This run uses the IHP SG13G2 PDK with a modified .lib file. The gates' delay, capacitance and power values were changed, so the results differ from those of the original IHP SG13G2. The other PDK files (.lef, .gds, wire RC) are unchanged.

===== src/rtl/peripheral_bus_pkg.sv =====
// rtl/peripheral_bus_pkg.sv - shared types and constants for the peripheral bus hub
package peripheral_bus_pkg;

    typedef enum logic [1:0] {IDLE, ACCESS, HUB, RESPOND} hub_state_t;

    localparam logic [7:0] REG_PENDING    = 8'h00;
    localparam logic [7:0] REG_ENABLE     = 8'h04;
    localparam logic [7:0] REG_ERR_STATUS = 8'h08;
    localparam logic [7:0] REG_TIMEOUT    = 8'h0C;

    localparam int ERR_TIMEOUT_BIT  = 0;
    localparam int ERR_UNMAPPED_BIT = 1;
    localparam int ERR_MULTI_BIT    = 2;

    localparam logic [31:0] PB_UNMAPPED_DATA = 32'hFFFF_FFFF;

    function automatic logic [31:0] byte_merge(input logic [31:0] old_val,
                                               input logic [31:0] new_val,
                                               input logic [3:0]  sel);
        logic [31:0] result;
        for (int b = 0; b < 4; b++) begin
            result[8*b +: 8] = sel[b] ? new_val[8*b +: 8] : old_val[8*b +: 8];
        end
        return result;
    endfunction

endpackage


===== src/rtl/peripheral_irq_ctrl.sv =====
// rtl/peripheral_irq_ctrl.sv - per-source pending/enable interrupt controller with edge/level mode
module peripheral_irq_ctrl #(
    parameter int                   IRQ_COUNT     = 10,
    parameter logic [IRQ_COUNT-1:0] IRQ_EDGE_MASK = '1
) (
    input  logic                 clk,
    input  logic                 rst_n,
    input  logic [IRQ_COUNT-1:0] irq_src,
    input  logic                 clear_we,
    input  logic [IRQ_COUNT-1:0] clear_mask,
    input  logic                 enable_we,
    input  logic [IRQ_COUNT-1:0] enable_data,
    output logic [IRQ_COUNT-1:0] pending,
    output logic [IRQ_COUNT-1:0] enable,
    output logic [IRQ_COUNT-1:0] irq_o,
    output logic                 irq_any
);

    logic [IRQ_COUNT-1:0] src_q;
    logic [IRQ_COUNT-1:0] src_q2;
    logic [IRQ_COUNT-1:0] set_vec;
    logic [IRQ_COUNT-1:0] pending_next;
    logic [IRQ_COUNT-1:0] enable_next;

    // Set is OR-ed in after the clear so a same-cycle source event is never lost.
    always_comb begin
        set_vec      = (IRQ_EDGE_MASK & src_q & ~src_q2) | (~IRQ_EDGE_MASK & src_q);
        pending_next = (pending & ~(clear_we ? clear_mask : '0)) | set_vec;
        enable_next  = enable_we ? enable_data : enable;
    end

    always_ff @(posedge clk or negedge rst_n) begin
        if (!rst_n) begin
            src_q   <= '0;
            src_q2  <= '0;
            pending <= '0;
            enable  <= '0;
            irq_o   <= '0;
            irq_any <= 1'b0;
        end else begin
            src_q   <= irq_src;
            src_q2  <= src_q;
            pending <= pending_next;
            enable  <= enable_next;
            irq_o   <= pending_next & enable_next;
            irq_any <= |(pending_next & enable_next);
        end
    end

endmodule


===== src/rtl/peripheral_bus_hub.sv =====
// rtl/peripheral_bus_hub.sv - Wishbone to shared peripheral bus bridge with watchdog and interrupt controller
module peripheral_bus_hub
    import peripheral_bus_pkg::*;
#(
    parameter int                   NUM_PERIPHERALS = 4,
    parameter int                   IRQ_COUNT       = 10,
    parameter logic [IRQ_COUNT-1:0] IRQ_EDGE_MASK   = '1,
    parameter logic [7:0]           HUB_ID          = 8'hFF,
    parameter logic [15:0]          TIMEOUT_DEFAULT = 16'd255,
    parameter bit                   ERR_ON_UNMAPPED = 1'b1
) (
    input  logic                          clk,
    input  logic                          rst_n,
    input  logic                          wb_cyc_i,
    input  logic                          wb_stb_i,
    input  logic                          wb_we_i,
    input  logic [3:0]                    wb_sel_i,
    input  logic [23:0]                   wb_adr_i,
    input  logic [31:0]                   wb_data_i,
    output logic                          wb_ack_o,
    output logic                          wb_stall_o,
    output logic                          wb_error_o,
    output logic [31:0]                   wb_data_o,
    output logic                          pb_we,
    output logic                          pb_oe,
    output logic [23:0]                   pb_address,
    output logic [3:0]                    pb_byteSelect,
    output logic [31:0]                   pb_dataWrite,
    input  logic [NUM_PERIPHERALS-1:0]    pb_busy,
    input  logic [NUM_PERIPHERALS-1:0]    pb_requestOutput,
    input  logic [32*NUM_PERIPHERALS-1:0] pb_dataRead,
    input  logic [IRQ_COUNT-1:0]          irq_src,
    output logic [IRQ_COUNT-1:0]          irq_o,
    output logic                          irq_any
);

    hub_state_t           state;
    logic                 we_q;
    logic [15:0]          wait_cnt;
    logic [15:0]          timeout_reg;
    logic [15:0]          timeout_next;
    logic [31:0]          err_status;
    logic [31:0]          rd_mux;
    logic [31:0]          hub_rdata;
    logic [31:0]          sel_mask;
    logic                 claim_any;
    logic                 claim_multi;
    logic                 hub_wr;
    logic [IRQ_COUNT-1:0] pending;
    logic [IRQ_COUNT-1:0] enable;

    assign wb_stall_o  = (state != IDLE);
    assign claim_any   = |pb_requestOutput;
    assign claim_multi = |(pb_requestOutput & (pb_requestOutput - NUM_PERIPHERALS'(1)));
    assign hub_wr      = (state == HUB) && we_q;
    assign sel_mask    = {{8{pb_byteSelect[3]}}, {8{pb_byteSelect[2]}},
                          {8{pb_byteSelect[1]}}, {8{pb_byteSelect[0]}}};
    assign timeout_next = {pb_byteSelect[1] ? pb_dataWrite[15:8] : timeout_reg[15:8],
                           pb_byteSelect[0] ? pb_dataWrite[7:0]  : timeout_reg[7:0]};

    // Scan from the top so the lowest-index claimant overwrites the others.
    always_comb begin
        rd_mux = PB_UNMAPPED_DATA;
        for (int i = NUM_PERIPHERALS - 1; i >= 0; i--) begin
            if (pb_requestOutput[i]) rd_mux = pb_dataRead[32*i +: 32];
        end
    end

    always_comb begin
        hub_rdata = '0;
        case (pb_address[7:0])
            REG_PENDING:    hub_rdata = 32'(pending);
            REG_ENABLE:     hub_rdata = 32'(enable);
            REG_ERR_STATUS: hub_rdata = err_status;
            REG_TIMEOUT:    hub_rdata = {16'h0000, timeout_reg};
            default:        hub_rdata = '0;
        endcase
    end

    peripheral_irq_ctrl #(
        .IRQ_COUNT    (IRQ_COUNT),
        .IRQ_EDGE_MASK(IRQ_EDGE_MASK)
    ) u_irq_ctrl (
        .clk        (clk),
        .rst_n      (rst_n),
        .irq_src    (irq_src),
        .clear_we   (hub_wr && (pb_address[7:0] == REG_PENDING)),
        .clear_mask (IRQ_COUNT'(pb_dataWrite & sel_mask)),
        .enable_we  (hub_wr && (pb_address[7:0] == REG_ENABLE)),
        .enable_data(IRQ_COUNT'(byte_merge(32'(enable), pb_dataWrite, pb_byteSelect))),
        .pending    (pending),
        .enable     (enable),
        .irq_o      (irq_o),
        .irq_any    (irq_any)
    );

    always_ff @(posedge clk or negedge rst_n) begin
        if (!rst_n) begin
            state         <= IDLE;
            we_q          <= 1'b0;
            wait_cnt      <= '0;
            timeout_reg   <= TIMEOUT_DEFAULT;
            err_status    <= '0;
            wb_ack_o      <= 1'b0;
            wb_error_o    <= 1'b0;
            wb_data_o     <= '0;
            pb_we         <= 1'b0;
            pb_oe         <= 1'b0;
            pb_address    <= '0;
            pb_byteSelect <= '0;
            pb_dataWrite  <= '0;
        end else begin
            wb_ack_o   <= 1'b0;
            wb_error_o <= 1'b0;
            wb_data_o  <= '0;
            case (state)
                IDLE: begin
                    if (wb_cyc_i && wb_stb_i) begin
                        we_q          <= wb_we_i;
                        pb_address    <= wb_adr_i;
                        pb_byteSelect <= wb_sel_i;
                        pb_dataWrite  <= wb_data_i;
                        wait_cnt      <= '0;
                        if (wb_adr_i[23:16] == HUB_ID) begin
                            state <= HUB;
                        end else begin
                            state <= ACCESS;
                            pb_we <= wb_we_i;
                            pb_oe <= !wb_we_i;
                        end
                    end
                end
                ACCESS: begin
                    if (!wb_cyc_i) begin
                        state <= IDLE;
                        pb_we <= 1'b0;
                        pb_oe <= 1'b0;
                    end else if (!(|pb_busy)) begin
                        state <= RESPOND;
                        pb_we <= 1'b0;
                        pb_oe <= 1'b0;
                        if (!claim_any) begin
                            err_status[ERR_UNMAPPED_BIT] <= 1'b1;
                            err_status[31:8]             <= pb_address;
                            if (ERR_ON_UNMAPPED) begin
                                wb_error_o <= 1'b1;
                            end else begin
                                wb_ack_o  <= 1'b1;
                                wb_data_o <= we_q ? 32'h0 : PB_UNMAPPED_DATA;
                            end
                        end else begin
                            if (claim_multi) begin
                                err_status[ERR_MULTI_BIT] <= 1'b1;
                                err_status[31:8]          <= pb_address;
                            end
                            wb_ack_o  <= 1'b1;
                            wb_data_o <= we_q ? 32'h0 : rd_mux;
                        end
                    end else if ((timeout_reg != 16'h0) && (wait_cnt == timeout_reg)) begin
                        state                       <= RESPOND;
                        pb_we                       <= 1'b0;
                        pb_oe                       <= 1'b0;
                        wb_error_o                  <= 1'b1;
                        err_status[ERR_TIMEOUT_BIT] <= 1'b1;
                        err_status[31:8]            <= pb_address;
                    end else if (wait_cnt != 16'hFFFF) begin
                        wait_cnt <= wait_cnt + 16'd1;
                    end
                end
                HUB: begin
                    state    <= RESPOND;
                    wb_ack_o <= 1'b1;
                    if (we_q) begin
                        if (pb_address[7:0] == REG_ERR_STATUS) err_status  <= '0;
                        if (pb_address[7:0] == REG_TIMEOUT)    timeout_reg <= timeout_next;
                    end else begin
                        wb_data_o <= hub_rdata;
                    end
                end
                RESPOND: state <= IDLE;
                default: state <= IDLE;
            endcase
        end
    end

endmodule


===== config.mk =====
export PLATFORM = ihp-sg13g2
export DESIGN_NAME = peripheral_bus_hub
export DESIGN_NICKNAME = d
export VERILOG_FILES = /design/src/rtl/peripheral_bus_pkg.sv /design/src/rtl/peripheral_irq_ctrl.sv /design/src/rtl/peripheral_bus_hub.sv
export SDC_FILE = /design/constraint.sdc
export NUM_CORES = 1
export LEC_CHECK = 0
export ABC_AREA = 1
export BUFFER_PORTS_ARGS = -buffer_cell sg13g2_buf_2
export CAP_MARGIN = 5
export CORE_ASPECT_RATIO = 1.5
export CORE_MARGIN = 22
export CORE_UTILIZATION = 57
export CTS_CLUSTER_SIZE = 6
export DETAILED_ROUTE_END_ITERATION = 10
export GPL_ROUTABILITY_DRIVEN = 0
export LIB_FILES = /design/modified/sg13g2_stdcell_typ_1p20V_25C.lib
export PLACE_DENSITY_LB_ADDON = 0.25
export SLEW_MARGIN = 5
export SYNTH_ARGS = -nofsm -noshare
export SYNTH_HDL_FRONTEND = slang
export SYNTH_SLANG_ARGS = --single-unit

===== constraint.sdc =====
create_clock -name clk -period 3.54 [get_ports clk]
set_input_delay 0 -clock clk [delete_from_list [all_inputs] [get_ports clk]]
set_output_delay 0 -clock clk [all_outputs]
set_load 0.03 [all_outputs]

===== ihp-sg13g2_excerpts/config.mk =====
# Some lines of ihp-sg13g2/config.mk
# The design's config.mk overrides what is set with ?=.
export DONT_USE_CELLS += \
sg13g2_lgcp_1 \
sg13g2_sighold \
sg13g2_slgcp_1 \
sg13g2_dfrbp_2
export MIN_ROUTING_LAYER    ?= Metal2
export MAX_ROUTING_LAYER    ?= Metal5

===== ihp-sg13g2_excerpts/tech.lef =====
# Some lines of ihp-sg13g2/lef/sg13g2_tech.lef
LAYER Metal2
  TYPE ROUTING ;
  DIRECTION VERTICAL ;
  PITCH 0.48 ;
  WIDTH 0.20 ;
END Metal2
LAYER Metal3
  TYPE ROUTING ;
  DIRECTION HORIZONTAL ;
  PITCH 0.42 ;
  WIDTH 0.20 ;
END Metal3
LAYER Metal4
  TYPE ROUTING ;
  DIRECTION VERTICAL ;
  PITCH 0.48 ;
  WIDTH 0.20 ;
END Metal4
LAYER Metal5
  TYPE ROUTING ;
  DIRECTION HORIZONTAL ;
  PITCH 0.42 ;
  WIDTH 0.20 ;
END Metal5
# Some lines of ihp-sg13g2/lef/sg13g2_stdcell.lef
SITE CoreSite
  CLASS CORE ;
  SIZE 0.48 BY 3.78 ;
END CoreSite

===== ihp-sg13g2_excerpts/setRC.tcl =====
# Some lines of ihp-sg13g2/setRC.tcl
# Resistance in kohm and capacitance in pF, per um of wire. Final timing uses extracted values instead.
set_layer_rc -layer Metal2 -resistance 2.53519E-03 -capacitance 1.69121E-04
set_layer_rc -layer Metal3 -resistance 1.54329E-03 -capacitance 1.82832E-04
set_layer_rc -layer Metal4 -resistance 6.31424E-04 -capacitance 1.66454E-04
set_layer_rc -layer Metal5 -resistance 6.84051E-04 -capacitance 8.57431E-05
set_wire_rc -signal -resistance 2.07259E-03 -capacitance 1.73072E-04
set_wire_rc -clock -resistance 2.48603E-03 -capacitance 1.44812E-04

===== ihp-sg13g2_excerpts/modified/cells.lib =====
/* Modified .lib (not the original IHP SG13G2 values) */
/* Excerpt of the modified library that the flow read. Cells: for some kinds of gate, the type with
   the most total area after synthesis of run 1. It also covers part of the worst setup path after
   layout of run 1. Delay tables are given for some arcs of that path, cut to the rows and columns
   near its slews and loads. Further tables are examples, with their first few index points only.
   Other cells, attributes and tables are omitted. */
/* /design/modified/sg13g2_stdcell_typ_1p20V_25C.lib (modified) */
library (sg13g2_stdcell_typ_1p20V_25C) {
  delay_model : table_lookup;
  capacitive_load_unit (1,pf);
  leakage_power_unit : "1pW";
  time_unit : "1ns";
  voltage_unit : "1V";
  input_threshold_pct_fall : 50;
  input_threshold_pct_rise : 50;
  nom_voltage : 1.2;
  output_threshold_pct_fall : 50;
  output_threshold_pct_rise : 50;
  slew_lower_threshold_pct_fall : 20;
  slew_lower_threshold_pct_rise : 20;
  slew_upper_threshold_pct_fall : 80;
  slew_upper_threshold_pct_rise : 80;
  power_lut_template (POWER_7x7ds1) {
    variable_1 : input_transition_time;
    variable_2 : total_output_net_capacitance;
  }
  lu_table_template (TIMING_DELAY_7x7ds1) {
    variable_1 : input_net_transition;
    variable_2 : total_output_net_capacitance;
  }
  power_lut_template (passive_POWER_7x1ds1) {
    variable_1 : input_transition_time;
  }
  cell (sg13g2_a21oi_1) {
    area : 9.072;
    cell_leakage_power : 56.0937;
    pin (Y) {
      direction : "output";
      function : "!((A1*A2)+B1)";
      timing () {
        related_pin : "A1";
        timing_sense : negative_unate;
        timing_type : combinational;
        cell_rise (TIMING_DELAY_7x7ds1) {
          index_1 ("0.0186, 0.0966, 0.174");
          index_2 ("0.001, 0.0234, 0.039");
          values ( \
            "0.0398737, 0.151898, 0.228426", \
            "0.0617506, 0.179488, 0.256376", \
            "0.0737261, 0.202684, 0.280551" \
          );
        }
      }
    }
    pin (A1) {
      direction : "input";
      capacitance : 0.00217002;
      rise_capacitance : 0.00214986;
      fall_capacitance : 0.00219018;
    }
    pin (A2) {
      direction : "input";
      capacitance : 0.00219563;
      rise_capacitance : 0.00222899;
      fall_capacitance : 0.00216228;
    }
    pin (B1) {
      direction : "input";
      capacitance : 0.00207237;
      rise_capacitance : 0.00212314;
      fall_capacitance : 0.00202161;
    }
  }
  cell (sg13g2_and2_1) {
    area : 9.072;
    cell_leakage_power : 114.216;
    pin (X) {
      direction : "output";
      function : "(A*B)";
      timing () {
        related_pin : "A";
        timing_sense : positive_unate;
        timing_type : combinational;
        cell_rise (TIMING_DELAY_7x7ds1) {
          index_1 ("0.0186, 0.0966, 0.174");
          index_2 ("0.001, 0.0234, 0.039");
          values ( \
            "0.0676235, 0.137784, 0.182361", \
            "0.100457, 0.17161, 0.216109", \
            "0.122003, 0.193999, 0.238729" \
          );
        }
      }
    }
    pin (A) {
      direction : "input";
      capacitance : 0.00188149;
      rise_capacitance : 0.00188283;
      fall_capacitance : 0.00188015;
    }
    pin (B) {
      direction : "input";
      capacitance : 0.00187673;
      rise_capacitance : 0.00191623;
      fall_capacitance : 0.00183723;
    }
  }
  cell (sg13g2_buf_1) {
    area : 7.2576;
    cell_leakage_power : 71.7061;
    pin (X) {
      direction : "output";
      function : "A";
      timing () {
        related_pin : "A";
        timing_sense : positive_unate;
        timing_type : combinational;
        cell_rise (TIMING_DELAY_7x7ds1) {
          index_1 ("0.0186, 0.0966, 0.174");
          index_2 ("0.001, 0.0234");
          values ( \
            "0.0362817, 0.08418", \
            "0.0605712, 0.108936", \
            "0.0757652, 0.124669" \
          );
        }
      }
    }
    pin (A) {
      direction : "input";
      capacitance : 0.00156174;
      rise_capacitance : 0.00158198;
      fall_capacitance : 0.00154149;
    }
  }
  cell (sg13g2_dfrbpq_1) {
    area : 48.9888;
    cell_leakage_power : 234.837;
    pin (Q) {
      direction : "output";
      function : "IQ";
      timing () {
        related_pin : "CLK";
        timing_sense : non_unate;
        timing_type : rising_edge;
        cell_rise (TIMING_DELAY_7x7ds1) {
          index_1 ("0.0186, 0.0966, 0.174");
          index_2 ("0.0234, 0.039");
          values ( \
            "0.186107, 0.222492", \
            "0.21815, 0.254633", \
            "0.23961, 0.276084" \
          );
        }
      }
    }
    pin (CLK) {
      direction : "input";
      capacitance : 0.00232653;
      rise_capacitance : 0.00249425;
      fall_capacitance : 0.00213085;
      internal_power () {
        rise_power (passive_POWER_7x1ds1) {
          index_1 ("0.0186, 0.0966, 0.174");
          values ( \
            "0.00784323, 0.00756895, 0.0075877" \
          );
        }
      }
    }
    pin (D) {
      direction : "input";
      capacitance : 0.00119248;
      rise_capacitance : 0.00118401;
      fall_capacitance : 0.00120096;
    }
    pin (RESET_B) {
      direction : "input";
      capacitance : 0.00427279;
      rise_capacitance : 0.00428114;
      fall_capacitance : 0.00426584;
    }
    ff (IQ,IQN) {
      clear : "RESET_B'";
      clocked_on : "CLK";
      next_state : "D";
    }
  }
  cell (sg13g2_inv_1) {
    area : 5.4432;
    cell_leakage_power : 47.8824;
    pin (Y) {
      direction : "output";
      function : "!(A)";
      timing () {
        related_pin : "A";
        timing_sense : negative_unate;
        timing_type : combinational;
        cell_rise (TIMING_DELAY_7x7ds1) {
          index_1 ("0.0186, 0.0966, 0.174");
          index_2 ("0.001, 0.0234");
          values ( \
            "0.0189195, 0.0781051", \
            "0.0366467, 0.117189", \
            "0.0455026, 0.148148" \
          );
        }
      }
    }
    pin (A) {
      direction : "input";
      capacitance : 0.00240866;
      rise_capacitance : 0.00245213;
      fall_capacitance : 0.0023652;
    }
  }
  cell (sg13g2_mux2_1) {
    area : 18.144;
    cell_leakage_power : 216.778;
    pin (X) {
      direction : "output";
      function : "(!S*A0)+(S*A1)";
      timing () {
        related_pin : "A0";
        timing_sense : positive_unate;
        timing_type : combinational;
        cell_rise (TIMING_DELAY_7x7ds1) {
          index_1 ("0.0186, 0.0966, 0.174");
          index_2 ("0.001, 0.0234, 0.039");
          values ( \
            "0.0847611, 0.160528, 0.208152", \
            "0.122863, 0.198986, 0.246714", \
            "0.14879, 0.225872, 0.273753" \
          );
        }
      }
    }
    pin (A0) {
      direction : "input";
      capacitance : 0.00255811;
      rise_capacitance : 0.00259717;
      fall_capacitance : 0.00251903;
    }
    pin (A1) {
      direction : "input";
      capacitance : 0.00265384;
      rise_capacitance : 0.00269275;
      fall_capacitance : 0.00261493;
    }
    pin (S) {
      direction : "input";
      capacitance : 0.00464629;
      rise_capacitance : 0.00468886;
      fall_capacitance : 0.00460371;
    }
  }
  cell (sg13g2_nand2_1) {
    area : 7.2576;
    cell_leakage_power : 60.1217;
    pin (Y) {
      direction : "output";
      function : "!(A*B)";
      internal_power () {
        related_pin : "B";
        rise_power (POWER_7x7ds1) {
          index_1 ("0.0186, 0.0966");
          index_2 ("0.001, 0.0234, 0.039");
          values ( \
            "0.00230178, 0.00247588, 0.00244675", \
            "0.00212177, 0.00231524, 0.00232138" \
          );
        }
      }
    }
    pin (A) {
      direction : "input";
      capacitance : 0.00199129;
      rise_capacitance : 0.00202007;
      fall_capacitance : 0.00196251;
    }
    pin (B) {
      direction : "input";
      capacitance : 0.0020549;
      rise_capacitance : 0.00213626;
      fall_capacitance : 0.00197354;
    }
  }
  cell (sg13g2_nand2_2) {
    area : 10.8864;
    pin (Y) {
      direction : "output";
      function : "!(A*B)";
      timing () {
        related_pin : "A";
        timing_sense : negative_unate;
        timing_type : combinational;
        cell_rise (TIMING_DELAY_7x7ds1) {
          index_1 ("0.0186, 0.0966");
          index_2 ("0.001, 0.0468");
          values ( \
            "0.0200359, 0.0849592", \
            "0.0381925, 0.126765" \
          );
        }
      }
    }
    pin (A) {
      direction : "input";
      capacitance : 0.00385822;
      rise_capacitance : 0.00392211;
      fall_capacitance : 0.00379433;
    }
    pin (B) {
      direction : "input";
      capacitance : 0.00394206;
      rise_capacitance : 0.00410709;
      fall_capacitance : 0.00377703;
    }
  }
  cell (sg13g2_nand3_1) {
    area : 9.072;
    pin (Y) {
      direction : "output";
      function : "!(A*B*C)";
      timing () {
        related_pin : "A";
        timing_sense : negative_unate;
        timing_type : combinational;
        cell_fall (TIMING_DELAY_7x7ds1) {
          index_1 ("0.0186, 0.0966");
          index_2 ("0.001, 0.0234");
          values ( \
            "0.043051, 0.176638", \
            "0.0680322, 0.212739" \
          );
        }
      }
    }
    pin (A) {
      direction : "input";
      capacitance : 0.00198704;
      rise_capacitance : 0.00201186;
      fall_capacitance : 0.00196222;
    }
    pin (B) {
      direction : "input";
      capacitance : 0.00207655;
      rise_capacitance : 0.00214929;
      fall_capacitance : 0.00200381;
    }
    pin (C) {
      direction : "input";
      capacitance : 0.00205563;
      rise_capacitance : 0.00213917;
      fall_capacitance : 0.00197208;
    }
  }
  cell (sg13g2_nor2_1) {
    area : 7.2576;
    cell_leakage_power : 47.2664;
    pin (Y) {
      direction : "output";
      function : "!(A+B)";
    }
    pin (A) {
      direction : "input";
      capacitance : 0.00307109;
      rise_capacitance : 0.0030423;
      fall_capacitance : 0.00309987;
    }
    pin (B) {
      direction : "input";
      capacitance : 0.00294825;
      rise_capacitance : 0.0030227;
      fall_capacitance : 0.00287379;
    }
  }
  cell (sg13g2_nor2b_2) {
    area : 12.7008;
    pin (Y) {
      direction : "output";
      function : "!(A+!B_N)";
      timing () {
        related_pin : "A";
        timing_sense : negative_unate;
        timing_type : combinational;
        cell_rise (TIMING_DELAY_7x7ds1) {
          index_1 ("0.0966, 0.174, 0.3294, 0.6408");
          index_2 ("0.001, 0.0468");
          values ( \
            "0.0528445, 0.20831", \
            "0.0635543, 0.242897", \
            "0.0784359, 0.302474", \
            "0.097624, 0.392398" \
          );
        }
      }
    }
    pin (A) {
      direction : "input";
      capacitance : 0.00572837;
      rise_capacitance : 0.00588626;
      fall_capacitance : 0.00557048;
    }
    pin (B_N) {
      direction : "input";
      capacitance : 0.00270727;
      rise_capacitance : 0.00275227;
      fall_capacitance : 0.00266228;
    }
  }
  cell (sg13g2_o21ai_1) {
    area : 9.072;
    cell_leakage_power : 113.976;
    pin (Y) {
      direction : "output";
      function : "!((A1+A2)*B1)";
      timing () {
        related_pin : "A2";
        timing_sense : negative_unate;
        timing_type : combinational;
        cell_rise (TIMING_DELAY_7x7ds1) {
          index_1 ("0.174, 0.3294");
          index_2 ("0.001, 0.0234");
          values ( \
            "0.0727231, 0.192153", \
            "0.0926784, 0.2355" \
          );
        }
      }
      internal_power () {
        related_pin : "B1";
        rise_power (POWER_7x7ds1) {
          index_1 ("0.0186, 0.0966");
          index_2 ("0.001, 0.0234");
          values ( \
            "0.00110473, 0.00143974", \
            "0.00100468, 0.00128577" \
          );
        }
      }
    }
    pin (A1) {
      direction : "input";
      capacitance : 0.00300068;
      rise_capacitance : 0.00308312;
      fall_capacitance : 0.00291824;
    }
    pin (A2) {
      direction : "input";
      capacitance : 0.00297313;
      rise_capacitance : 0.00313951;
      fall_capacitance : 0.00280676;
    }
    pin (B1) {
      direction : "input";
      capacitance : 0.00285657;
      rise_capacitance : 0.00293666;
      fall_capacitance : 0.00277648;
    }
  }
  cell (sg13g2_or2_1) {
    area : 9.072;
    cell_leakage_power : 93.0649;
    pin (X) {
      direction : "output";
      function : "(A+B)";
      timing () {
        related_pin : "A";
        timing_sense : positive_unate;
        timing_type : combinational;
        cell_rise (TIMING_DELAY_7x7ds1) {
          index_1 ("0.0186, 0.0966, 0.174");
          index_2 ("0.001, 0.0234, 0.039");
          values ( \
            "0.0614397, 0.133352, 0.180694", \
            "0.101948, 0.174431, 0.22183", \
            "0.128072, 0.201502, 0.248857" \
          );
        }
      }
    }
    pin (A) {
      direction : "input";
      capacitance : 0.00219719;
      rise_capacitance : 0.00218878;
      fall_capacitance : 0.00220559;
    }
    pin (B) {
      direction : "input";
      capacitance : 0.00204444;
      rise_capacitance : 0.00209057;
      fall_capacitance : 0.00199829;
    }
  }
  cell (sg13g2_xor2_1) {
    area : 14.5152;
    cell_leakage_power : 107.194;
    pin (X) {
      direction : "output";
      function : "(A^B)";
      timing () {
        related_pin : "A";
        timing_sense : non_unate;
        timing_type : combinational;
        cell_rise (TIMING_DELAY_7x7ds1) {
          index_1 ("0.0186, 0.0966");
          index_2 ("0.001, 0.0234");
          values ( \
            "0.038172, 0.123934", \
            "0.0567707, 0.145449" \
          );
        }
      }
    }
    pin (A) {
      direction : "input";
      capacitance : 0.00603253;
      rise_capacitance : 0.00610433;
      fall_capacitance : 0.00596072;
    }
    pin (B) {
      direction : "input";
      capacitance : 0.00539239;
      rise_capacitance : 0.00547761;
      fall_capacitance : 0.00530717;
    }
  }
}

# results with the modified .lib
* Word-level counts from Yosys, hierarchy flattened
Cells that the tools add are included. W data, S select, Z words.
Storage, ports and cells: bits in registers 209, output and inout bits 108, logic and storage cells 145
Cells by class: $add $sub $neg 2, equal/unequal tests 25, mux-type cells 61, bitwise logic cells 8, reductions and logical operators 26
Operators by type and width (number):
- $mux W32 | 11
- $pmux W32 S4 | 1
- $mux W24 | 5
- $mux W16 | 5
- $pmux W32 S2 | 1
- $pmux W24 S2 | 1
- $and A10 B10 Y10 | 4
- $pmux W16 S2 | 1
- $ne A2 B2 Y1 const B | 12
- $reduce_and A6 Y1 | 4
- $mux W1 | 20
- $mux W10 | 2
- $not A10 Y10 | 2
- $add A16 B1 Y16 const B | 1
- $eq A16 B16 Y1 | 1
- $eq A8 B4 Y1 const B | 2
- $ne A16 B16 Y1 const B | 1
- $reduce_bool A16 Y1 | 1
- $mux W2 | 7
- $reduce_and A4 Y1 | 3
- $reduce_or A4 Y1 | 3
- $or A10 B10 Y10 | 1
- $reduce_or A10 Y1 | 1
- $eq A8 B3 Y1 const B | 1
- 20 further kinds | 31

* Logic depth before layout (Yosys ltp)
Gate-level depths: netlist of run 1.
depth in word-level cells 9, gate-level depth with buffers 17, depth with buffers taken out 12

* Modules after synthesis
From an unflattened synthesis of run 1, not the netlist that was laid out.
Unflattened totals: cells, all modules 1134, area, all modules 18834.7 um^2
Modules (own cells, without submodules):
- peripheral_bus_hub | times used 1, cells an instance 972, area each 15349.2 um^2, sequential area each 7740.2 um^2
- peripheral_irq_ctrl | times used 1, cells an instance 162, area each 3485.5 um^2, sequential area each 2498.4 um^2

* Least setup slack after synthesis of run 1
Ideal clock, no wire load.
path kind reg2reg, from reg wait_cnt[2], to reg wait_cnt[9], library setup time 0.097 ns, arrival 1.238 ns, required time 3.443 ns, path slack 2.206 ns, stages on the path, launching flop included 18, path buffers 5, path through dfrbpq_1 buf_8 nand3_1 nor2b_2 nand4_1 nor2b_2 nand4_1 buf_4 nor2b_2 nand4_1 buf_4 o21ai_1 nand2_1 nand2_2 buf_8 buf_16 nand2_1 nand2_2
On the way: cells in the longest elaborated chain, start to end 6
Ends and longest elaborated chain:
- start: declaration | line peripheral_bus_hub.sv:39 | logic [15:0] wait_cnt;
- start signal: assignment | line peripheral_bus_hub.sv:167 | wait_cnt <= wait_cnt + 16'd1;
- $add A16 B1 Y16 | line peripheral_bus_hub.sv:167
- $mux W16 | line peripheral_bus_hub.sv:166 | end else if (wait_cnt != 16'hFFFF) begin
- $mux W16 | line peripheral_bus_hub.sv:159 | end else if ((timeout_reg != 16'h0) && (wait_cnt == timeout_reg)) begin
- $mux W16 | line peripheral_bus_hub.sv:138 | end else if (!(|pb_busy)) begin
- $mux W16 | line peripheral_bus_hub.sv:134 | if (!wb_cyc_i) begin
- $pmux W16 S2 | line peripheral_bus_hub.sv:116 | case (state)
Parallel ways exist; a longest one is shown, timed or not. The select of a mux whose other input is x is not followed. A chain may end at the register's enable or synchronous reset.

* Worst setup path after layout of run 1
from reg wait_cnt[0], to reg wait_cnt[14]
Same word-level chain as after synthesis.

* Use of the excerpt's cells after synthesis of run 1
Instances and area:
- dfrbpq_1 | number 209, area of all instances 10238.7 um^2
- o21ai_1 | number 186, area of all instances 1687.4 um^2
- nand2_1 | number 204, area of all instances 1480.6 um^2
- mux2_1 | number 46, area of all instances 834.6 um^2
- inv_1 | number 121, area of all instances 658.6 um^2
- a21oi_1 | number 54, area of all instances 489.9 um^2
- buf_1 | number 55, area of all instances 399.2 um^2
- nor2_1 | number 55, area of all instances 399.2 um^2
- nand2_2 | number 15, area of all instances 163.3 um^2
- and2_1 | number 13, area of all instances 117.9 um^2
- xor2_1 | number 8, area of all instances 116.1 um^2
- nand3_1 | number 9, area of all instances 81.6 um^2
- nor2b_2 | number 3, area of all instances 38.1 um^2
- or2_1 | number 1, area of all instances 9.1 um^2
- other types (17) | number 98, area of all instances 1220.9 um^2
- total | number 1077, area of all instances 17935.2 um^2

* Cell delays on the worst setup path of the routed design of run 1
Loads are pin plus wire capacitance. Wire resistance can move a delay away from a plain table lookup.
Start of the path: path kind reg2reg, launch clock arrival 0.1810 ns
Arcs:
- dfrbpq_1 | timing arc CLK to Q, edges rise to rise, input wire delay 0.0000 ns, slew at the input 0.0159 ns, fanout 6, load capacitance 0.0250 pF, arc delay 0.1885 ns
- nand3_1 | timing arc A to Y, edges rise to fall, input wire delay 0.0003 ns, slew at the input 0.0900 ns, fanout 2, load capacitance 0.0132 pF, arc delay 0.1441 ns
- nor2b_2 | timing arc A to Y, edges fall to rise, input wire delay 0.0002 ns, slew at the input 0.1320 ns, fanout 4, load capacitance 0.0178 pF, arc delay 0.1186 ns
- nand4_1 | timing arc A to Y, edges rise to fall, input wire delay 0.0002 ns, slew at the input 0.1062 ns, fanout 2, load capacitance 0.0117 pF, arc delay 0.1721 ns
- nor2b_2 | timing arc A to Y, edges fall to rise, input wire delay 0.0001 ns, slew at the input 0.1619 ns, fanout 4, load capacitance 0.0165 pF, arc delay 0.1211 ns
- nand4_1 | timing arc A to Y, edges rise to fall, input wire delay 0.0002 ns, slew at the input 0.1055 ns, fanout 5, load capacitance 0.0207 pF, arc delay 0.2454 ns
- nor2b_2 | timing arc A to Y, edges fall to rise, input wire delay 0.0002 ns, slew at the input 0.2507 ns, fanout 2, load capacitance 0.0088 pF, arc delay 0.1053 ns
- nand4_1 | timing arc A to Y, edges rise to fall, input wire delay 0.0000 ns, slew at the input 0.0890 ns, fanout 4, load capacitance 0.0139 pF, arc delay 0.1836 ns
- o21ai_1 | timing arc A2 to Y, edges fall to rise, input wire delay 0.0001 ns, slew at the input 0.1816 ns, fanout 2, load capacitance 0.0086 pF, arc delay 0.1143 ns
- nand2_1 | timing arc A to Y, edges rise to fall, input wire delay 0.0001 ns, slew at the input 0.0910 ns, fanout 1, load capacitance 0.0045 pF, arc delay 0.0672 ns
- nand2_2 | timing arc A to Y, edges fall to rise, input wire delay 0.0000 ns, slew at the input 0.0482 ns, fanout 7, load capacitance 0.0224 pF, arc delay 0.0613 ns
- buf_1 | timing arc A to X, edges rise to rise, input wire delay 0.0002 ns, slew at the input 0.0597 ns, fanout 6, load capacitance 0.0224 pF, arc delay 0.0949 ns
- buf_1 | timing arc A to X, edges rise to rise, input wire delay 0.0004 ns, slew at the input 0.0720 ns, fanout 5, load capacitance 0.0186 pF, arc delay 0.0907 ns
- nand2_1 | timing arc A to Y, edges rise to fall, input wire delay 0.0002 ns, slew at the input 0.0612 ns, fanout 1, load capacitance 0.0086 pF, arc delay 0.0765 ns
- nand2_2 | timing arc A to Y, edges fall to rise, input wire delay 0.0002 ns, slew at the input 0.0639 ns, fanout 1, load capacitance 0.0046 pF, arc delay 0.0367 ns
At the end point: arrival 2.0038 ns, required time 3.6237 ns, path slack 1.6199 ns

# results with the modified .lib
==> out/results.txt, run 1 <==
Full die area = 0.0493 sq mm
Routed len/inst = 29.0 microns
N_taps = 0
Fin cells = 1555
Antenna violations before repair = 0
Ys Warns = 1
CTS H-tree depth = 3
Critical path arrival = 2.00 ns
Row count = 57
Ports = 319
Clk pwr share = 31.2%
Slowest CP cell = nand4_1
Biggest regs = pb_dataWrite x32, wb_data_o x32, err_status x27
Die Height = 261 microns
Area contributors post-synth = dfrbpq_1 (57%), o21ai_1 (9.4%), nand2_1 (8.3%)
DR WL Metal3 = 19.7 mm
Comb pwr share = 22.3%
Final period util = 54.2%
Area grow syn2layout = 35.3%
Max Root-Sink Buffers = 3
Syn nets = 1288
Drt first-iter violations = 529
Sum Neg Setup Slack = 0 ns
GRT overflow = 0
CTS sink count = 209
Critical path, cell by cell = nand3_1 -> nor2b_2 -> nand4_1 -> nor2b_2 -> nand4_1 -> nor2b_2 -> nand4_1 -> o21ai_1 -> nand2_1 -> nand2_2 -> buf_1 -> buf_1 -> nand2_1 -> nand2_2
Detail Route Metal4 WL = 1.98 mm
Layout net count = 1762
Most common flop cell mapped by yosys = dfrbpq_1
RSZ-0062 raised after global routing = no
CTS tree = built
Gate Count Post-Synth = 1077
Distinct cells, synth = 31
Share of layout cells above drive strength 1 = 25.0%
Pwr dens = 265 mW/mm^2
MaxCap Viol Count = 0
Post_cts resized = 0
Routed Antenna Nets = 0
Leakage = 397 nW
Top-area cell type share of the netlist area = 57.1%
Achievable Freq = 521 MHz
Global-route wire length before repair = 67.5 mm
Gr usage total = 12.0%
Commonest cells in the netlist = dfrbpq_1 (209), nand2_1 (204), o21ai_1 (186)
Most instantiated library cell after synthesis = dfrbpq_1
#FFs+latches synth = 209
DR DRC count = 0
Final hold violations = 0
Setup violations, final = 0
Via count = 9234
Reg clk slew, reported paths = 0.02 ns
Clock Latency Late Sink = 0.18 ns
Crit. End Element = flip-flop
Register area share after synthesis = 57.1%
Largest area contributor in the netlist = dfrbpq_1
DP Worst Slack = 1.70 ns
Worst Skew = 0.00649 ns
Wire length on Metal2 = 23.4 mm
Hold Path Class = in2reg
Setup crit start kind = flip-flop
Max stage delay on crit path = 0.25 ns
Part of the power in registers = 46.5%
Hold slack final = 0.0107 ns
Number of global-route vias before repair = 9009
Initial Util = 57.6%
Final setup margin = 1.62 ns
Psw = 1.79 mW
Syn_area_per_cell = 16.7 sq um
Worst slew pin tran = 0.360 ns
Status = finished clean
DRT Pass-1 Iters = 4
Switching portion of total power = 27.9%
Setup Buffers After CTS = 0
Worst EP required = 3.62 ns
Core area = 0.0311 sq mm
Peak supply drop = 6.80 mV
DRT Wirelength = 45.1 mm
CTS Root Cell = buf_8
Relative slew slack = 85.7%
Critical path class = reg2reg
Port bufs = 318
Post-Syn Area = 0.0179 sq mm
Pin count of the biggest net entering global routing = 9
Max-fanout violation count = 0
DR vias/cell = 5.94
Final Slew Violations = 0
Die width = 189 microns
Dpl cells = 1421
Cts bufs inserted = 44
Diode count = 0
Power Internal = 4.63 mW
Crit-path max FO = 7
Min Clock Period, post-route = 1.92 ns
Post-DP HPWL = 34.9 mm
[path summary, 6_finish.rpt]
path | start | to | slack, ns | cells after the start
worst min-delay path | pb_dataRead[63] | wb_data_o[31] | 0.01 | 3
max in group asynchronous | rst_n | wb_data_o[16] | 2.35 | 8
min in group asynchronous | rst_n | u_irq_ctrl.enable[4] | 0.23 | 2
worst min register to register | u_irq_ctrl.src_q[8] | u_irq_ctrl.src_q2[8] | 0.17 | 0
worst max register to register | wait_cnt[0] | wait_cnt[14] | 1.62 | 14
worst max-delay path | wait_cnt[0] | wait_cnt[14] | 1.62 | 14
[what timing repair did]
| action | 4_1_cts | 5_1_grt |
|---|---|---|
| endpoints found under the hold margin | 85 | 1 |
| setup endpoints to repair | 0 | 0 |
| hold buffers | 83 | 1 |
[power by group through the flow]
stage	Clock (mW)	Combinational, mW	Sequential [mW]
final	2.01	1.43	2.99
after global routing	2.10	1.56	3.03
after CTS	2.02	1.41	2.98
after detailed placement	0	1.35	2.98
after global placement	0	1.33	2.97
after floorplan	0	0.531	3.26
[metal layers]
metal,vias up,part of all wire [%],global-route usage [%]
Metal1,4651,-,-
Metal2,4310,52,31.2
Metal3,273,44,18.0
Metal4,0,4.4,0.343
Metal5,-,0,0
[final cells by class]
type | instances | area (sq um)
Timing Repair Buffer | 501 | 4980
Clock inverter | 1 | 5.44
Inverter | 121 | 659
Multi-Input combinational cell | 674 | 6360
Sequential cell | 209 | 10200
Fill cell | 1178 | 6870
Clock buffer | 49 | 2030
[cells by family after synthesis]
kind of cell    synth area share [%]
compound gates                  14.0
xor+xnor                        1.13
buf+inv                         7.48
flops                           57.1
mux                             4.65
simple gates                    15.7
[stage by stage]
step	total power, mW	instance area (sq um)	util (%)
3_3_place_gp	4.30	20900	67.0
2_1_floorplan	3.79	17900	-
5_1_grt	6.70	24300	77.9
4_1_cts	6.40	24200	77.9
6_report	6.42	24300	77.9
3_5_place_dp	4.33	20900	67.0
[cells in the final DEF (no fill, tap or decap), types with 46 or more instances in the layout]
cell / netlist / layout
buf_2: 10 / 318
dfrbpq_1: 209 / 209
nand2_1: 204 / 204
o21ai_1: 186 / 186
inv_1: 121 / 122
buf_1: 55 / 99
dlygate4sd3_1: 0 / 84
nor2_1: 55 / 55
a21oi_1: 54 / 54
mux2_1: 46 / 46
[critical path, delay by kind of cell (launching register included)]
kind	cells	cell delay, ns
simple gates	11	1.34
flops	1	0.19
buf+inv	2	0.18
compound gates	1	0.11
(Power assumes the default switching activity.)
==> run 2: changes to the inputs <==
Settings changed: CORE_UTILIZATION 57 to 53.
Clock period 3.54 ns to 1.9 ns, I/O delays scaled along.
# results with the modified .lib
==> out/results.txt, run 2 (same netlist as run 1, synthesis figures left out) <==
Status = finished clean
Post-DP HPWL = 36.0 mm
Post_cts resized = 0
Port bufs = 318
Worst slew pin tran = 0.323 ns
Reg2reg path depth = 14
Final Slew Violations = 0
DR DRC count = 0
Crit-path max FO = 8
Pin count of the biggest net entering global routing = 9
Pwr dens = 491 mW/mm^2
Antenna violations before repair = 0
Share of layout cells above drive strength 1 = 25.1%
Critical path arrival = 1.69 ns
Core area = 0.0334 sq mm
N_taps = 0
Crit. End Element = flip-flop
CTS H-tree depth = 3
CTS Root Cell = buf_8
Area grow syn2layout = 35.5%
Reg2Reg Launch Point = wait_cnt[0]
Detail Route Metal4 WL = 1.84 mm
Number of global-route vias before repair = 9195
Hold Path Class = in2reg
Critical path class = reg2reg
Final period util = 84.9%
WHS Path Cells = 3
DR WL Metal3 = 20.6 mm
Die width = 194 microns
Worst EP required = 1.98 ns
MaxCap Viol Count = 0
Layout net count = 1768
Ports = 319
Drt first-iter violations = 527
Reg-to-Reg End = wait_cnt[7]
Register area = 0.0102 sq mm
Initial Util = 53.7%
Global-route wire length before repair = 66.7 mm
Diode count = 0
Setup violations, final = 0
Sum Neg Setup Slack = 0 ns
Biggest regs = pb_dataWrite x32, wb_data_o x32, err_status x27
DRT Wirelength = 45.6 mm
WHS Endpoint = wb_data_o[18]
Peak supply drop = 9.22 mV
Leakage = 466 nW
Gr usage total = 11.2%
Reg clk slew, reported paths = 0.02 ns
Setup crit start kind = flip-flop
Area of the multi-input gates = 0.00636 sq mm
Worst Skew = 0.00701 ns
Row count = 59
Most frequent cells in the layout = buf_2 (321), dfrbpq_1 (209), nand2_1 (204)
Die Height = 269 microns
GRT overflow = 0
Fin cells = 1561
Max-fanout violation count = 0
Full die area = 0.0523 sq mm
CTS tree = built
Wire length on Metal2 = 23.1 mm
Via count = 9182
R2r setup slk = 0.29 ns
Max Root-Sink Buffers = 3
Min Clock Period, post-route = 1.61 ns
Fillers = 1452
CTS sink count = 209
Achievable Freq = 620 MHz
Clock Latency Late Sink = 0.18 ns
RSZ-0062 raised after global routing = no
DR vias/cell = 5.88
Routed Antenna Nets = 0
Most common cell after layout, fill and taps aside = buf_2
Dpl cells = 1426
Final hold violations = 0
DRT Pass-1 Iters = 4
Top layer used by detailed routing = Metal4
Cts bufs inserted = 44
Routed len/inst = 29.2 microns
Worst hold start = pb_dataRead[18]
Relative slew slack = 87.1%
## run 2: repair_timing
item,4_1_cts,5_1_grt
endpoints found under the setup margin,0,1
endpoints found under the hold margin,81,2
setup buffers,0,2
hold buffers,81,2
## run 2: worst max-delay path by stage
stage / slack [ns] / start / endpoint
6_report: 0.29 / wait_cnt[0] / wait_cnt[7]
5_1_grt: 0.14 / state[1] / u_irq_ctrl.irq_any
4_1_cts: 0.21 / wait_cnt[1] / wait_cnt[7]
3_5_place_dp: 0.24 / wait_cnt[1] / wait_cnt[7]
3_3_place_gp: 0.31 / wait_cnt[0] / wait_cnt[6]
2_1_floorplan: 0.57 / wait_cnt[2] / wait_cnt[9]
## run 2: stage by stage
| step | util, % | area, sq um | hold WS, ns | total power [mW] | setup WS, ns |
|---|---|---|---|---|---|
| detailed placement | 62.6 | 20900 | 0.0691 | 8.11 | 0.237 |
| global placement | 62.6 | 20900 | 0.0692 | 8.05 | 0.313 |
| floorplan | - | 17900 | 0.0271 | 7.06 | 0.566 |
| finish | 72.8 | 24300 | 0.0140 | 11.9 | 0.287 |
| CTS | 72.6 | 24300 | 0.000649 | 11.9 | 0.209 |
| global route | 72.8 | 24300 | 0.00653 | 12.4 | 0.142 |
## run 2: where the power goes
group | switching [mW] | internal [mW]
registers | 0.386 | 5.17
logic | 1.75 | 0.916
clock network | 1.15 | 2.55
## run 2: critical path, cell delays in order, from the launching register on
cell	delay [ns]
dfrbpq_1	0.19
nand3_1	0.13
nor2b_2	0.11
nand4_1	0.15
nor2b_2	0.11
nand4_1	0.10
buf_2	0.08
nor2b_2	0.05
nand4_1	0.16
o21ai_1	0.11
nand2_1	0.07
nand2_2	0.03
buf_1	0.10
nand2_1	0.07
nand2_2	0.03
## run 2: final cells by class
type                    instances  share of cell area [%]
repair buffers                507                    20.6
clock buffers                  49                    8.34
inverters                     121                    2.71
multi-input cells             674                    26.2
clock inverters                 1                  0.0224
flip-flops and latches        209                    42.1
## run 2: metal layers
layer / GRT usage [%] / vias up
Metal1: - / 4671
Metal2: 28.1 / 4243
Metal3: 17.4 / 268
Metal4: 0.422 / 0
Metal5: 0 / -
==> run 3: changes to the inputs <==
Settings changed: ABC_AREA 1 to 0, CORE_UTILIZATION 53 to 48.
Clock period 1.9 ns to 1.4 ns, I/O delays scaled along.
# results with the modified .lib
==> out/results.txt, run 3 <==
Diode count = 0
GRT overflow = 0
Metal4 Use GR = 0.268%
MaxCap Viol Count = 0
Syn_area_per_cell = 18.8 sq um
Largest area contributor in the netlist = dfrbpq_1
Post-synthesis xor/xnor area fraction = 1.28%
R2r setup slk = 0.07 ns
Min Clock Period, post-route = 1.33 ns
Pwr dens = 695 mW/mm^2
Die width = 203 microns
Power Total = 17.0 mW
DRT Pass-1 Iters = 5
Relative slew slack = 90.8%
N_taps = 0
Status = finished clean
Max-fanout violation count = 0
Critical path class = reg2reg
Distinct cells, synth = 32
Most common flop cell mapped by yosys = dfrbpq_1
Initial Util = 48.9%
Setup crit start kind = flip-flop
Leakage = 598 nW
Most common cell after layout, fill and taps aside = buf_2
Routed len/inst = 32.4 microns
Compound-Gate Fraction of Synth Area = 11.6%
Crit-path max FO = 8
Post-DP HPWL = 38.1 mm
GRT Metal3 Usage = 17.1%
Full die area = 0.0572 sq mm
Drt first-iter violations = 537
Worst EP required = 1.48 ns
Gate Count Post-Synth = 967
Final Slew Violations = 0
Final setup margin = 0.0670 ns
Worst Skew = 0.00457 ns
Commonest cells in the netlist = dfrbpq_1 (209), o21ai_1 (114), mux2_1 (100)
Top-area cell type share of the netlist area = 56.4%
Antenna violations before repair = 0
Area contributors post-synth = dfrbpq_1 (56%), mux2_1 (10%), o21ai_1 (5.7%)
DP Area = 0.0213 sq mm
Most instantiated library cell after synthesis = dfrbpq_1
Register area share after synthesis = 56.4%
Global routing's busiest layer = Metal2
Ports = 319
Critical path arrival = 1.41 ns
Ys Warns = 1
Post-Syn Area = 0.0181 sq mm
Mux cell area share after synthesis = 11.0%
Routed Antenna Nets = 0
Max Root-Sink Buffers = 3
Setup violations, final = 0
CTS sink count = 209
Row count = 62
DR DRC count = 0
Biggest regs = pb_dataWrite x32, wb_data_o x32, err_status x27
Core area = 0.0371 sq mm
Sum Neg Setup Slack = 0 ns
Area grow syn2layout = 35.2%
CTS H-tree depth = 3
Die Height = 282 microns
Final std cell area, no fill = 0.0245 sq mm
Syn nets = 1178
Via count = 8884
Fin util = 66.1%
Share of layout cells above drive strength 1 = 27.1%
#FFs+latches synth = 209
Largest family of logic cells by synthesized area = simple AND/OR/NAND/NOR gates
Global-route wire length before repair = 69.3 mm
Clock Latency Late Sink = 0.18 ns
Grt Metal2 use = 26.4%
Number of global-route vias before repair = 8994
CTS tree = built
Gr usage total = 10.7%
DRT Wirelength = 47.2 mm
Hold Path Class = in2reg
Reg clk slew, reported paths = 0.02 ns
Layout net count = 1666
Pin count of the biggest net entering global routing = 9
Final period util = 95.2%
DP Worst Slack = 0.00951 ns
Worst slew pin tran = 0.230 ns
Fraction of the mapped netlist area in simple logic gates = 13.2%
Crit. End Element = flip-flop
DR vias/cell = 6.09
Peak supply drop = 10.2 mV
Final hold violations = 0
Achievable Freq = 750 MHz
Port bufs = 318
Cts bufs inserted = 44
Most frequent cells in the layout = buf_2 (333), dfrbpq_1 (209), buf_1 (132)
CTS Root Cell = buf_8
## run 3: kinds of logic (layout without fill, tap and decap cells)
| family | count (synthesis) | count (layout) |
|---|---|---|
| buffers and inverters | 163 | 655 |
| and+or+nand+nor | 261 | 261 |
| muxes | 105 | 105 |
| xor gates and xnor gates | 16 | 16 |
| AOI/OAI and AO/OA | 213 | 213 |
| DFF | 209 | 209 |
## run 3: final timing paths
kind,endpoint,startpoint,cells after the start
setup / recovery,err_status[23],timeout_reg[15],10
hold / removal,pb_address[23],wb_adr_i[23],2
setup reg to reg,err_status[23],timeout_reg[15],10
hold reg to reg,u_irq_ctrl.src_q2[6],u_irq_ctrl.src_q[6],0
max in group asynchronous,pb_byteSelect[3],rst_n,4
min in group asynchronous,timeout_reg[4],rst_n,2
## run 3: routing by layer
layer,wire length (microns),part of all wire [%]
Metal5,1,0.0021
Metal3,21900,46
Metal4,1320,2.8
Metal2,24000,51
## run 3: worst max-delay path, stage by stage, from the launching register on
cell and delay (ns):
dfrbpq_1 0.14, buf_2 0.07, xnor2_1 0.06, nand4_1 0.15
nor3_2 0.14, buf_2 0.09, nand2_2 0.05, a221oi_1 0.16
buf_2 0.09, buf_4 0.09, mux2_1 0.17
## run 3: layout make-up
cell class | count | area, sq um
clock buffer | 49 | 2030
clock inverter | 1 | 5.44
fill | 1688 | 12600
inverter | 68 | 370
multi-input combinational | 595 | 6740
sequential | 209 | 10200
timing repair buffer | 537 | 5150
## run 3: timing repair
item / CTS / global route
setup endpoints to repair: 1 / 31
hold buffers: 69 / 1
setup buffers: 0 / 3
gates resized for setup: 1 / 11
hold endpoints to repair: 70 / 1
pin swaps: 0 / 5
## run 3: stage by stage
| stage | hold WS [ns] | std cells |
|---|---|---|
| 4_1_cts | 0.00375 | 1455 |
| 2_1_floorplan | 0.0271 | 967 |
| 3_3_place_gp | 0.0689 | 1336 |
| 6_report | 0.0177 | 1459 |
| 3_5_place_dp | 0.0691 | 1336 |
| 5_1_grt | 0.0000396 | 1459 |
## run 3: where the power goes
group / switching [mW] / internal, mW
registers: 0.653 / 7.08
clock network: 1.62 / 3.46
logic: 2.54 / 1.69
total: 4.81 / 12.2
